### src/rtl/pci_uart_tx_sequencer.sv
// Byte sequencer between the PCI write path and the UART shift register.
// Optional start timeout is built only when UART_SEQ_TIMEOUT_EN is defined.
module pci_uart_tx_sequencer #(
  parameter int DEPTH          = 8,
  parameter int AW             = 3,
  parameter int WL_W           = 6,
  parameter int TIMEOUT_CYCLES = 16
) (
  input  logic            clk,
  input  logic            rst,
  input  logic [2:0]      pci_state,
  input  logic            pci_wr_valid,
  input  logic [7:0]      pci_wr_data,
  output logic            pci_wr_ready,
  input  logic [WL_W-1:0] sr_workload,
  output logic            sr_load,
  output logic [7:0]      sr_data,
  output logic            busy,
  output logic [AW:0]     fifo_count,
  output logic            timeout_err
);

  typedef enum logic [1:0] {
    ST_IDLE       = 2'd0,
    ST_LOAD       = 2'd1,
    ST_WAIT_START = 2'd2,
    ST_WAIT_DONE  = 2'd3
  } state_e;

  localparam logic [AW:0] FULL_CNT = (AW+1)'(DEPTH);

  logic [7:0]    mem_q [DEPTH];
  logic [AW-1:0] wr_ptr_q, wr_ptr_d, rd_ptr_q, rd_ptr_d;
  logic [AW:0]   count_q, count_d;
  state_e        state_q, state_d;
  logic          sr_load_q, sr_load_d;
  logic [7:0]    sr_data_q, sr_data_d;
  logic          busy_q, busy_d;
  logic          timeout_err_q, timeout_err_d;
  logic          push_s, pop_s;

`ifdef UART_SEQ_TIMEOUT_EN
  localparam int TMO_W = $clog2(TIMEOUT_CYCLES + 1);
  logic [TMO_W-1:0] tmo_cnt_q, tmo_cnt_d;
`else
  localparam int unused_timeout_cycles = TIMEOUT_CYCLES;
`endif

  assign pci_wr_ready = !rst && (count_q != FULL_CNT);
  assign push_s       = pci_wr_valid && pci_wr_ready;
  // The head byte is consumed during the single LOAD cycle.
  assign pop_s        = (state_q == ST_LOAD);

  // FIFO pointer and occupancy next-state.
  always_comb begin
    wr_ptr_d = wr_ptr_q;
    rd_ptr_d = rd_ptr_q;
    count_d  = count_q;
    if (push_s) begin
      wr_ptr_d = wr_ptr_q + AW'(1);
    end else begin
      wr_ptr_d = wr_ptr_q;
    end
    if (pop_s) begin
      rd_ptr_d = rd_ptr_q + AW'(1);
    end else begin
      rd_ptr_d = rd_ptr_q;
    end
    case ({push_s, pop_s})
      2'b10:   count_d = count_q + (AW+1)'(1);
      2'b01:   count_d = count_q - (AW+1)'(1);
      default: count_d = count_q;
    endcase
  end

  // Load/track sequence with registered strobes.
  always_comb begin
    state_d       = state_q;
    sr_load_d     = 1'b0;
    sr_data_d     = sr_data_q;
    timeout_err_d = 1'b0;
`ifdef UART_SEQ_TIMEOUT_EN
    tmo_cnt_d     = tmo_cnt_q;
`endif
    case (state_q)
      ST_IDLE: begin
        if ((count_q != '0) && (pci_state == 3'd0) && (sr_workload == '0)) begin
          state_d   = ST_LOAD;
          sr_load_d = 1'b1;
          sr_data_d = mem_q[rd_ptr_q];
        end else begin
          state_d = ST_IDLE;
        end
      end
      ST_LOAD: begin
        state_d = ST_WAIT_START;
`ifdef UART_SEQ_TIMEOUT_EN
        tmo_cnt_d = '0;
`endif
      end
      ST_WAIT_START: begin
        if (sr_workload != '0) begin
          state_d = ST_WAIT_DONE;
        end else begin
`ifdef UART_SEQ_TIMEOUT_EN
          // A start seen on the limit edge takes priority over the timeout.
          if (tmo_cnt_q == TMO_W'(TIMEOUT_CYCLES - 1)) begin
            state_d       = ST_IDLE;
            timeout_err_d = 1'b1;
          end else begin
            tmo_cnt_d = tmo_cnt_q + TMO_W'(1);
          end
`else
          state_d = ST_WAIT_START;
`endif
        end
      end
      ST_WAIT_DONE: begin
        if (sr_workload == '0) begin
          state_d = ST_IDLE;
        end else begin
          state_d = ST_WAIT_DONE;
        end
      end
      default: state_d = ST_IDLE;
    endcase
    busy_d = (state_d != ST_IDLE);
  end

  // State, pointers and registered outputs.
  always_ff @(posedge clk) begin
    if (rst) begin
      state_q       <= ST_IDLE;
      wr_ptr_q      <= '0;
      rd_ptr_q      <= '0;
      count_q       <= '0;
      sr_load_q     <= 1'b0;
      sr_data_q     <= 8'h00;
      busy_q        <= 1'b0;
      timeout_err_q <= 1'b0;
`ifdef UART_SEQ_TIMEOUT_EN
      tmo_cnt_q     <= '0;
`endif
    end else begin
      state_q       <= state_d;
      wr_ptr_q      <= wr_ptr_d;
      rd_ptr_q      <= rd_ptr_d;
      count_q       <= count_d;
      sr_load_q     <= sr_load_d;
      sr_data_q     <= sr_data_d;
      busy_q        <= busy_d;
      timeout_err_q <= timeout_err_d;
`ifdef UART_SEQ_TIMEOUT_EN
      tmo_cnt_q     <= tmo_cnt_d;
`endif
    end
  end

  // FIFO storage; contents need no reset since occupancy gates every read.
  always_ff @(posedge clk) begin
    if (push_s) begin
      mem_q[wr_ptr_q] <= pci_wr_data;
    end
  end

  assign sr_load     = sr_load_q;
  assign sr_data     = sr_data_q;
  assign busy        = busy_q;
  assign fifo_count  = count_q;
  assign timeout_err = timeout_err_q;

endmodule

### config.mk
export PLATFORM = ihp-sg13g2
export DESIGN_NAME = pci_uart_tx_sequencer
export DESIGN_NICKNAME = d
export VERILOG_FILES = /design/src/rtl/pci_uart_tx_sequencer.sv
export SDC_FILE = /design/constraint.sdc
export NUM_CORES = 1
export LEC_CHECK = 0
export BUFFER_PORTS_ARGS = -buffer_cell sg13g2_buf_2
export CELL_PAD_IN_SITES_DETAIL_PLACEMENT = 0
export CELL_PAD_IN_SITES_GLOBAL_PLACEMENT = 1
export CORE_MARGIN = 22
export CORE_UTILIZATION = 50
export DETAILED_ROUTE_END_ITERATION = 6
export GPL_ROUTABILITY_DRIVEN = 0
export GPL_TIMING_DRIVEN = 0
export PLACE_DENSITY_LB_ADDON = 0.1
export SLEW_MARGIN = 0
export SYNTH_ARGS = -nofsm -noshare
export SYNTH_HDL_FRONTEND = slang
export SYNTH_SLANG_ARGS = --single-unit
export TNS_END_PERCENT = 20
### constraint.sdc
create_clock -name clk -period 1.9 [get_ports clk]
set_clock_uncertainty 0.15 [all_clocks]
set_input_delay 0.095 -clock clk [delete_from_list [all_inputs] [get_ports clk]]
set_output_delay 0.095 -clock clk [all_outputs]
set_load 0.02 [all_outputs]
Word-level counts from Yosys, hierarchy flattened
Memory sizes are Yosys's and may differ from the RTL's. A register that Yosys moved wholly into a read port is not among the register bits.
Index checks and enable logic that the tools add are counted.
{ "classes": {"n_bitwise": 1, "reduce_logical": 14, "add_sub_neg": 4, "eq_ne": 6, "mux": 8} }
{ "ops": {"columns": ["cell", "count"], "rows": [
  ["2-bit one-hot mux with 4 select lines", 1],
  ["4-bit one-hot mux with 2 select lines", 1],
  ["3-bit by 1-bit adder with 3-bit output, second input constant", 2],
  ["2-bit == test, second input constant", 3],
  ["6-bit logical NOT", 1],
  ["6-bit nonzero test", 1],
  ["1-bit two-way mux", 5],
  ["4-bit by 1-bit adder with 4-bit output, second input constant", 1],
  ["2-bit by 1-bit == test with 1-bit output, second input constant", 2],
  ["1-bit logical AND", 4],
  ["4-bit inequality test, second input constant", 1],
  ["2-bit nonzero test", 2],
  ["4-bit nonzero test", 1],
  ["4-bit by 1-bit subtractor with 4-bit output, second input constant", 1],
  ["3-bit logical NOT", 1],
  ["2-bit logical NOT", 1],
  ["2-bit two-way mux", 1],
  ["2-bit AND reduction", 1],
  ["2-bit OR reduction", 1],
  ["1-bit logical NOT", 1],
  ["1-bit inverter", 1]
]} }
{ "totals": {"out_inout_bits": 16, "ff_bits": 14, "ram_bits": 64, "inputBits": 20, "mem_count": 1, "elab_cells": 40} }
{ "mem_list": {"columns": ["memory", "words", "width", "read_ports", "rd_ports_with_merged_regs", "write_ports", "line_no", "rtl"], "rows": [
  ["mem_q", 8, 8, 1, 1, 1, "32", "logic [7:0] mem_q [DEPTH];"]
]} }

Longest topological paths before layout
Gate-level depths: netlist of run 1.
{ "logic_depth": {"depth_word": 6, "mapped_depth": 6, "depth_no_buf": 4} }

Worst setup path before layout of run 1
No wires, ideal clock.
{ "synth_timing": {"path_kind": "register to register", "from": "reg count_q[0], in the netlist fifo_count[0]", "to": "mem mem_q[2][0]", "slack_ns": 0.458, "period_less_slack_ns": 1.442, "t_required_ns": 1.628, "t_arrival_ns": 1.170, "path_buffers": 1, "setup_ns": 0.122, "stages_incl_launch_ff": 6, "cell_sequence": "dfrbpq_1 nor3_1 a21o_1 buf_4 nor4_2 mux2_1"} }
{ "synth_via": {"elab_chain_len": 5} }
{ "synth_lines": {"columns": ["element", "line_no", "rtl"], "rows": [
  ["from (decl)", "34", "logic [AW:0] count_q, count_d;"],
  ["from (signal assigned)", "148", "count_q <= count_d;"],
  ["4-bit inequality test", "49", "assign pci_wr_ready = !rst && (count_q != FULL_CNT);"],
  ["1-bit logical AND", "49", null],
  ["1-bit logical AND", "50", "assign push_s = pci_wr_valid && pci_wr_ready;"],
  ["1-bit two-way mux", "161", "if (push_s) begin"],
  ["1-bit two-way mux (not written as such)", "162", "mem_q[wr_ptr_q] <= pci_wr_data;"],
  ["to (decl)", "32", null]
]} }
No other way between the ends.

Final worst setup path of run 1
{ "layout_timing": {"from": "reg count_q[0], in the netlist fifo_count[0]", "to": "mem mem_q[4][1]"} }
The elaborated chain is that of the path after synthesis.

==> metrics.yaml, run 1 <==
worst_setup_path:
  critical_path.max_fanout: 8
  reg2reg_slack_ns: 0.18
  worstPathArrival_ns: 1.79
  reg2reg_to: "mem_q[4][1]$_DFFE_PP_"
  cp-end-kind: "register"
  r2r_cells: 6
  crit_required_ns: 1.96
  reg2reg_from: "fifo_count[0]$_SDFFE_PP0P_"
  path_class: "register to register"
  start_kind: "register"
layout:
  instances_no_fill: 463
  design_area_sq_um: 8960
  area_delta_synth_final_pct: 24.0
  finalNetCount: 475
  antennaDiodeCount: 0
  layout-drive-gt1-share_pct: 14.3
  layout_common_cells: "dfrbpq_1, tiehi, mux2_1"
worst_hold_path:
  hold_start: "pci_state[1]"
  hold_end: "sr_data[7]$_SDFFE_PP0P_"
  min_path_cells: 6
  hp-class: "primary input to register"
power_and_ir_drop:
  p_per_area_nw_per_um2: 467
  p_leak_nw: 374
  ir_worst_vdd_mv: 4.64
timing:
  rsz0062_at_grt: "false"
  drv_fanout: 1
  worst_slew_pin_slew_ns: 0.695
  hold_viol_final: 0
  slew_viol_final: 0
  finalCritPeriodShare_pct: 90.6
  setup_viol: 0
  relSlewSlack_pct: 72.3
  holdWs_ns: 0.0627
  min_period_ns: 1.72
  fmax_mhz: 581
die:
  dieHeight_um: 164
  initial_utilization_pct: 51.4
  ioPinCount: 36
  num_rows: 31
  die_area_sq_um: 27000
  die_w_um: 164
  coreArea_sq_um: 14100
  n_tap_cell: 0
drt:
  viasPerCell: 5.41
  first_pass_iters: 4
  antenna_left: 0
  drtIter0Drc: 100
  wl_per_cell_um: 27.4
  drcViolationCount: 0
  wl_um: 12700
  via_count: 2505
clock_tree:
  cts.path.max_buffers: 2
  clkLatencyLatePin_ns: 0.33
  clock-sinks: 86
  cts_max_level: 4
  cts_root_buf: "buf_4"
  cts_buffers: 17
  cts_tree: "built"
  path_clk_slew_ns: 0.04
global_route:
  grt_antenna_before_repair: 0
  grt_pass1_wl_um: 19200
  grt_overflow: 0
  grt_pass1_vias: 2727
  grtUsageTotal_pct: 6.67
  grt_max_degree: 17
synth:
  syn_area_per_cell_sq_um: 24.9
  synth-seq-area-share_pct: 58.3
  synth_seq_cells: 86
  yosys.area.top_type_share_pct: 58.3
  netlist_instances: 290
  synthTopCellsByArea: "dfrbpq_1, mux2_1, mux4_1"
  netlist_area_sq_um: 7230
  synth.distinct_cells: 31
  ys_warn_count: 1
  yosysTopAreaCell: "dfrbpq_1"
placement:
  placedCellCount: 420
  port_buffers: 33
  dp_hpwl_um: 8910
  place_area_sq_um: 8240
run:
  drv_cap: 0
run_status:
  status: "finished, violations left"
  violations: "max-fanout violations"
==> worst max-delay path by stage <==
stage | start | end | slack (ns) | cells past startpoint
global route | fifo_count[0]$_SDFFE_PP0P_ | mem_q[4][1]$_DFFE_PP_ | 0.04 | 6
finish | fifo_count[0]$_SDFFE_PP0P_ | mem_q[4][1]$_DFFE_PP_ | 0.18 | 6
global placement | fifo_count[0]$_SDFFE_PP0P_ | mem_q[2][3]$_DFFE_PP_ | 0.12 | 5
floorplan | fifo_count[0]$_SDFFE_PP0P_ | mem_q[2][0]$_DFFE_PP_ | 0.46 | 5
detailed placement | rd_ptr_q[0]$_SDFFE_PP0P_ | sr_data[4]$_SDFFE_PP0P_ | -0.1 | 7
CTS | fifo_count[0]$_SDFFE_PP0P_ | mem_q[2][3]$_DFFE_PP_ | 0.03 | 6
==> worst max-delay path, cell delays in order (launching register included) <==
cell      delay [ns]
dfrbpq_1        0.18
buf_2           0.12
nor3_1          0.09
a21o_1          0.13
buf_4           0.10
nor4_2          0.54
mux2_1          0.28
==> cell type report <==
cell class                      instances  area (sq um)
Clock buffer                           17           392
Multi-Input combinational cell        179          2820
Inverter                                5          27.2
Fill cell                             681          5100
Clock inverter                         10          54.4
Tie cell                               87           631
Buffer                                 18           158
Timing Repair Buffer                   61           670
Sequential cell                        86          4210
==> sequential cells by signal, summed over array words and instances, names as in the netlist <==
signal / count
sr_data: 8
sr_load: 1
mem_q: 64
state_q: 2
busy: 1
rd_ptr_q: 3
fifo_count: 4
wr_ptr_q: 3
==> kinds of logic after synthesis <==
| logic type | count (synthesis) | share of synthesized area [%] |
|---|---|---|
| compound gates | 27 | 3.59 |
| xor+xnor | 6 | 1.20 |
| buf+inv | 23 | 2.56 |
| flops | 86 | 58.3 |
| mux | 83 | 25.2 |
| other cells | 2 | 0.201 |
| simple gates | 63 | 8.96 |
==> metrics by stage <==
stage                     total power, mW  util (%)  setup WS [ns]  setup TNS, ns
after floorplan                      2.98         -          0.458              0
after global placement               3.05      57.9          0.122              0
after detailed placement             3.06      58.6        -0.0968         -0.334
after CTS                            4.21      63.4         0.0285              0
after global routing                 4.31      63.8         0.0419              0
final                                4.18      63.8          0.178              0
==> what timing repair did <==
| action | in CTS | in global routing |
|---|---|---|
| hold buffers | 14 | 0 |
| setup buffers | 0 | 2 |
| hold endpoints to repair | 76 | 0 |
| gates resized for setup | 1 | 3 |
| endpoints found under the setup margin | 5 | 30 |
| pin swaps | 0 | 2 |
==> metal layers <==
metal	routed length, um	global-route usage [%]
Metal3	5670	10.7
Metal4	19	0
Metal5	0	0
Metal2	7000	16.7
==> cell usage after synthesis, drive strengths merged <==
master	count
a21oi	14
buf	18
dfrbpq	86
inv	5
nor4	7
nand2	6
or2	1
nor2	12
nand3	2
or4	1
nand4	5
nor2b	12
tielo	1
tiehi	1
mux2	67
xnor2	4
nand2b	3
and3	1
nor3	5
a22oi	1
a21o	2
mux4	16
o21ai	10
xor2	2
nand3b	8
==> where the power goes <==
part | switching (mW) | total, mW | internal [mW]
registers | 0.0618 | 2.75 | 2.69
logic | 0.115 | 0.306 | 0.191
clock network | 0.476 | 1.13 | 0.650
Power figures use the tool's default switching activity.
==> run 2, diff against run 1 <==
--- a/config.mk
+++ b/config.mk
@@ -13,9 +13,10 @@
 export DETAILED_ROUTE_END_ITERATION = 6
 export GPL_ROUTABILITY_DRIVEN = 0
 export GPL_TIMING_DRIVEN = 0
+export HOLD_SLACK_MARGIN = 0.02
 export PLACE_DENSITY_LB_ADDON = 0.1
+export RECOVER_POWER = 50
 export SLEW_MARGIN = 0
 export SYNTH_ARGS = -nofsm -noshare
 export SYNTH_HDL_FRONTEND = slang
 export SYNTH_SLANG_ARGS = --single-unit
-export TNS_END_PERCENT = 20
==> run 2 against run 1 <==
Net effect:
- the flow still finishes with violations (max-fanout violations)
- non-clock buffer count rose by 2
- utilization shrank 0.35 points
- total power barely moved
- design area down 0.55%
- fmax shrank 1.1%
- clock power about the same
- worst hold slack improved by 0.0053 ns
- global-route usage unchanged
- critical path depth up 3
==> metrics.yaml, run 2 (synthesis results as in run 1) <==
clock_tree:
  path_clk_slew_ns: 0.04
  cts_buffers: 17
  cts_tree: "built"
  cts_max_level: 4
  cts_root_buf: "buf_4"
  clkLatencyLatePin_ns: 0.33
  clock-sinks: 86
  cts.path.max_buffers: 2
timing:
  holdWs_ns: 0.0680
  setup_viol: 0
  finalCritPeriodShare_pct: 91.6
  relSlewSlack_pct: 86.9
  hold_viol_final: 0
  finalSetupTns_ns: 0
  slew_viol_final: 0
  rsz0062_at_grt: "false"
  drv_fanout: 1
  worst_slew_pin_slew_ns: 0.328
  min_period_ns: 1.74
  fmax_mhz: 575
worst_setup_path:
  start_kind: "register"
  path_class: "register to register"
  cp-end-kind: "register"
  reg2reg_from: "fifo_count[0]$_SDFFE_PP0P_"
  worstPathArrival_ns: 1.80
  reg2reg_to: "sr_data[0]$_SDFFE_PP0P_"
  worstSetupEndpoint: "sr_data[0]$_SDFFE_PP0P_"
  critical_path.max_fanout: 8
  r2r_cells: 9
  crit_start: "fifo_count[0]$_SDFFE_PP0P_"
  crit_required_ns: 1.96
  reg2reg_slack_ns: 0.16
die:
  initial_utilization_pct: 51.4
  die_area_sq_um: 27000
  n_tap_cell: 0
  die_w_um: 164
  ioPinCount: 36
  num_rows: 31
  dieHeight_um: 164
  coreArea_sq_um: 14100
drt:
  drcViolationCount: 0
  antenna_left: 0
  drtIter0Drc: 102
  wl_per_cell_um: 27.5
  first_pass_iters: 4
  via_count: 2527
  wl_um: 12800
  viasPerCell: 5.43
placement:
  port_buffers: 33
  dp_hpwl_um: 8910
layout:
  finalNetCount: 477
  layout-drive-gt1-share_pct: 9.89
  area_delta_synth_final_pct: 23.3
  fillers: 692
  final_util_pct: 63.4
  top_register: "mem_q"
  largest_reg_flops: 64
  layout_common_cells: "dfrbpq_1, tiehi, mux2_1"
  antennaDiodeCount: 0
run_status:
  status: "finished, violations left"
  violations: "max-fanout violations"
power_and_ir_drop:
  p_clk_share_pct: 27.0
  switching_power_mw: 0.653
  combPwrFrac_pct: 7.2
  p_leak_nw: 374
  p_per_area_nw_per_um2: 469
  p_int_mw: 3.53
  pwr-share-seq_pct: 65.8
  ir_worst_vdd_mv: 4.40
  switching_share_pct: 15.6
global_route:
  grt_max_degree: 17
  grt_pass1_vias: 2727
  grt_antenna_before_repair: 0
  grt_pass1_wl_um: 19200
  grtUsageTotal_pct: 6.67
  grt_overflow: 0
worst_hold_path:
  hp-class: "primary input to register"
  hold_start: "pci_state[1]"
run:
  drv_cap: 0
[run 2: cell count changes in the layout (fill, tap and decap cells not counted), sizes merged]
cell / before / now
buf: 82 / 84
[run 2: per-layer routing]
layer	wire, um	up-vias	track usage [%]	share of wire (%)
Metal3	5710	14	10.7	45
Metal4	49	0	0	0.38
Metal5	0	-	0	0
Metal1	-	1398	-	-
Metal2	7020	1115	16.7	55
[run 2: area by class of cell]
class                   instances  area (sq um)  share of cell area [%]
clock buffers                  17           392                    4.40
clock inverters                10          54.4                   0.611
repair buffers                 63           671                    7.53
tie cells                      87           631                    7.08
flip-flops and latches         86          4210                    47.3
plain buffers                  18           151                    1.69
inverters                       5          27.2                   0.305
multi-input cells             179          2780                    31.1
[run 2: through the flow]
step | total power, mW | cells | setup WS (ns) | area, sq um
after floorplan | 2.98 | 375 | 0.458 | 7850
after global routing | 4.31 | 465 | 0.0331 | 8920
after detailed placement | 3.06 | 420 | -0.0968 | 8240
final | 4.18 | 465 | 0.159 | 8920
after CTS | 4.21 | 461 | 0.0285 | 8910
after global placement | 3.05 | 408 | 0.122 | 8150
[run 2: worst min path at each step]
stage                                    to  depth (start not counted)
floorplan             mem_q[0][0]$_DFFE_PP_                          1
global placement    sr_data[2]$_SDFFE_PP0P_                          2
global route        sr_data[7]$_SDFFE_PP0P_                          6
detailed placement  sr_data[7]$_SDFFE_PP0P_                          2
finish              sr_data[7]$_SDFFE_PP0P_                          6
CTS                 sr_data[7]$_SDFFE_PP0P_                          6
[run 2: timing repair]
action                     4_1_cts  5_1_grt
pin swaps                        0        4
hold endpoints to repair        76        0
hold buffers                    14        0
setup endpoints to repair        5       30
setup buffers                    0        4
gates resized for setup          1        2
[run 2: worst max-delay path, cell delays in order (launching register included)]
cell and delay [ns]:
dfrbpq_1 0.18, buf_1 0.14, or4_1 0.23, nand4_1 0.04, buf_1 0.13, buf_1 0.21
or2_1 0.11, buf_1 0.10, buf_1 0.22, o21ai_1 0.11
[run 2: power by group through the flow]
stage          Clock [mW]  Combinational (mW)  Sequential, mW
2_1_floorplan           0               0.219            2.76
3_3_place_gp            0               0.274            2.78
3_5_place_dp            0               0.284            2.78
4_1_cts              1.15               0.302            2.75
5_1_grt              1.22               0.332            2.76
6_report             1.13               0.303            2.75
==> run 3, diff against run 2 <==
--- a/config.mk
+++ b/config.mk
@@ -8,7 +8,6 @@
 export BUFFER_PORTS_ARGS = -buffer_cell sg13g2_buf_2
 export CELL_PAD_IN_SITES_DETAIL_PLACEMENT = 0
 export CELL_PAD_IN_SITES_GLOBAL_PLACEMENT = 1
-export CORE_MARGIN = 22
 export CORE_UTILIZATION = 50
 export DETAILED_ROUTE_END_ITERATION = 6
 export GPL_ROUTABILITY_DRIVEN = 0
==> run 3 against run 2 <==
Net effect:
- highest routed layer unchanged
- critical path depth up 2
- first-iteration DRC count down 17%
- the run still ends with max-fanout violations unresolved
- cell count up 0.65%
- combinational power about the same
- critical path type is now primary input to register
- critical endpoint is now sr_data[1]$_SDFFE_PP0P_
==> metrics.yaml, run 3 (synthesis results as in run 1) <==
run_status:
  status: "finished, violations left"
  violations: "max-fanout violations"
power_and_ir_drop:
  p_int_mw: 3.53
  p_per_area_nw_per_um2: 468
  combPwrFrac_pct: 7.3
  pwr-share-seq_pct: 65.9
  switching_power_mw: 0.641
  p_leak_nw: 373
  p_clk_share_pct: 26.8
  switching_share_pct: 15.4
  finalPower_mw: 4.17
  ir_worst_vdd_mv: 6.04
worst_setup_path:
  reg2reg_from: "fifo_count[0]$_SDFFE_PP0P_"
  reg2reg_to: "mem_q[2][5]$_DFFE_PP_"
  cp-end-kind: "register"
  worstPathArrival_ns: 1.84
  crit_required_ns: 1.96
  crit_slowest_cell: "dlygate4sd3_1"
  slowest_delay_ns: 0.38
  start_kind: "primary input"
  cp_common_cell: "buf_1"
  path_class: "primary input to register"
  reg2reg_slack_ns: 0.14
  r2r_cells: 7
  cp_cell_sequence: "dlygate4sd3_1 > buf_2 > nor3_1 > dlygate4sd3_1 > nand4_1 > buf_1 > buf_1 > or2_1 > buf_1 > buf_2 > o21ai_1"
  critical_path.max_fanout: 8
layout:
  top_register: "mem_q"
  layout-drive-gt1-share_pct: 9.19
  antennaDiodeCount: 0
  design_area_sq_um: 8910
  final_util_pct: 63.4
  area_delta_synth_final_pct: 23.2
  instances_no_fill: 468
  largest_reg_flops: 64
  finalNetCount: 480
  layout_common_cells: "dfrbpq_1, tiehi, mux2_1"
timing:
  rsz0062_at_grt: "false"
  finalSetupTns_ns: 0
  setup_viol: 0
  holdWs_ns: 0.0319
  finalCritPeriodShare_pct: 93.6
  hold_viol_final: 0
  slew_viol_final: 0
  timing.final.ws_setup_ns: 0.121
  fmax_mhz: 562
  min_period_ns: 1.78
  drv_fanout: 1
  worst_slew_pin_slew_ns: 0.352
  relSlewSlack_pct: 86.0
drt:
  drcViolationCount: 0
  antenna_left: 0
  drtIter0Drc: 85
  via_count: 2656
  wl_per_cell_um: 27.0
  first_pass_iters: 4
  viasPerCell: 5.68
  wl_um: 12600
die:
  num_rows: 31
  initial_utilization_pct: 51.4
  n_tap_cell: 0
  die_area_sq_um: 24100
  coreArea_sq_um: 14100
  ioPinCount: 36
  die_w_um: 155
  dieHeight_um: 155
worst_hold_path:
  hold_end: "sr_data[4]$_SDFFE_PP0P_"
  hp-class: "primary input to register"
  min_path_cells: 6
  hold_start: "sr_workload[3]"
global_route:
  grt_pass1_vias: 2779
  grt_max_degree: 17
  grtUsageTotal_pct: 7.54
  grt_pass1_wl_um: 19700
  grt_overflow: 0
  grt_antenna_before_repair: 0
placement:
  placedCellCount: 420
  place_area_sq_um: 8240
  port_buffers: 33
  place_ws_ns: -0.110
  dp_hpwl_um: 8910
run:
  drv_cap: 0
clock_tree:
  cts_max_level: 4
  clkLatencyLatePin_ns: 0.34
  clock-sinks: 86
  cts.path.max_buffers: 2
  cts_tree: "built"
  cts_buffers: 17
  path_clk_slew_ns: 0.03
  cts_root_buf: "buf_4"
run 3: cell count changes in the layout (fill, tap and decap cells not counted), sizes merged:
| cell | change |
|---|---|
| dlygate4sd3 | +3 |
run 3: worst max-delay path, delay by kind of cell:
kind                   cells  cell delay (ns)
AND/OR/NAND/NOR            3             0.30
AO/OA/AOI/OAI              1             0.11
buffers and inverters      7             1.34
run 3: power groups by stage:
stage	sequential, mW	combinational [mW]	clock (mW)
final	2.75	0.303	1.12
after global routing	2.76	0.337	1.21
after CTS	2.75	0.305	1.14
after detailed placement	2.78	0.283	0
after global placement	2.78	0.272	0
after floorplan	2.76	0.219	0
run 3: layer usage:
layer	wire (um)	vias to the layer above	track usage [%]
Metal1	-	1407	-
Metal4	75	0	0
Metal5	0	-	0
Metal2	7180	1219	19.9
Metal3	5360	30	11.3
run 3: cell type report:
class                           instances  area [sq um]
Fill cell                             690          5150
Sequential cell                        86          4210
Multi-Input combinational cell        179          2770
Timing Repair Buffer                   66           673
Tie cell                               87           631
Clock buffer                           17           392
Buffer                                 18           151
Clock inverter                         10          54.4
Inverter                                5          27.2
run 3: how the worst max path moves through the flow:
| stage | startpoint | endpoint | slack, ns |
|---|---|---|---|
| after global routing | pci_state[1] | sr_data[7]$_SDFFE_PP0P_ | 0.02 |
| after CTS | fifo_count[0]$_SDFFE_PP0P_ | mem_q[6][2]$_DFFE_PP_ | 0.03 |
| after floorplan | fifo_count[0]$_SDFFE_PP0P_ | mem_q[2][0]$_DFFE_PP_ | 0.46 |
| after detailed placement | rd_ptr_q[0]$_SDFFE_PP0P_ | sr_data[3]$_SDFFE_PP0P_ | -0.11 |
| final | pci_state[1] | sr_data[1]$_SDFFE_PP0P_ | 0.12 |
| after global placement | fifo_count[0]$_SDFFE_PP0P_ | mem_q[6][7]$_DFFE_PP_ | 0.1 |
run 3: what timing repair did:
item / 4_1_cts / 5_1_grt
endpoints found under the hold margin: 77 / 0
hold buffers: 17 / 0
pin swaps: 0 / 4
gates resized for setup: 1 / 3
setup buffers: 0 / 4
setup endpoints to repair: 5 / 39
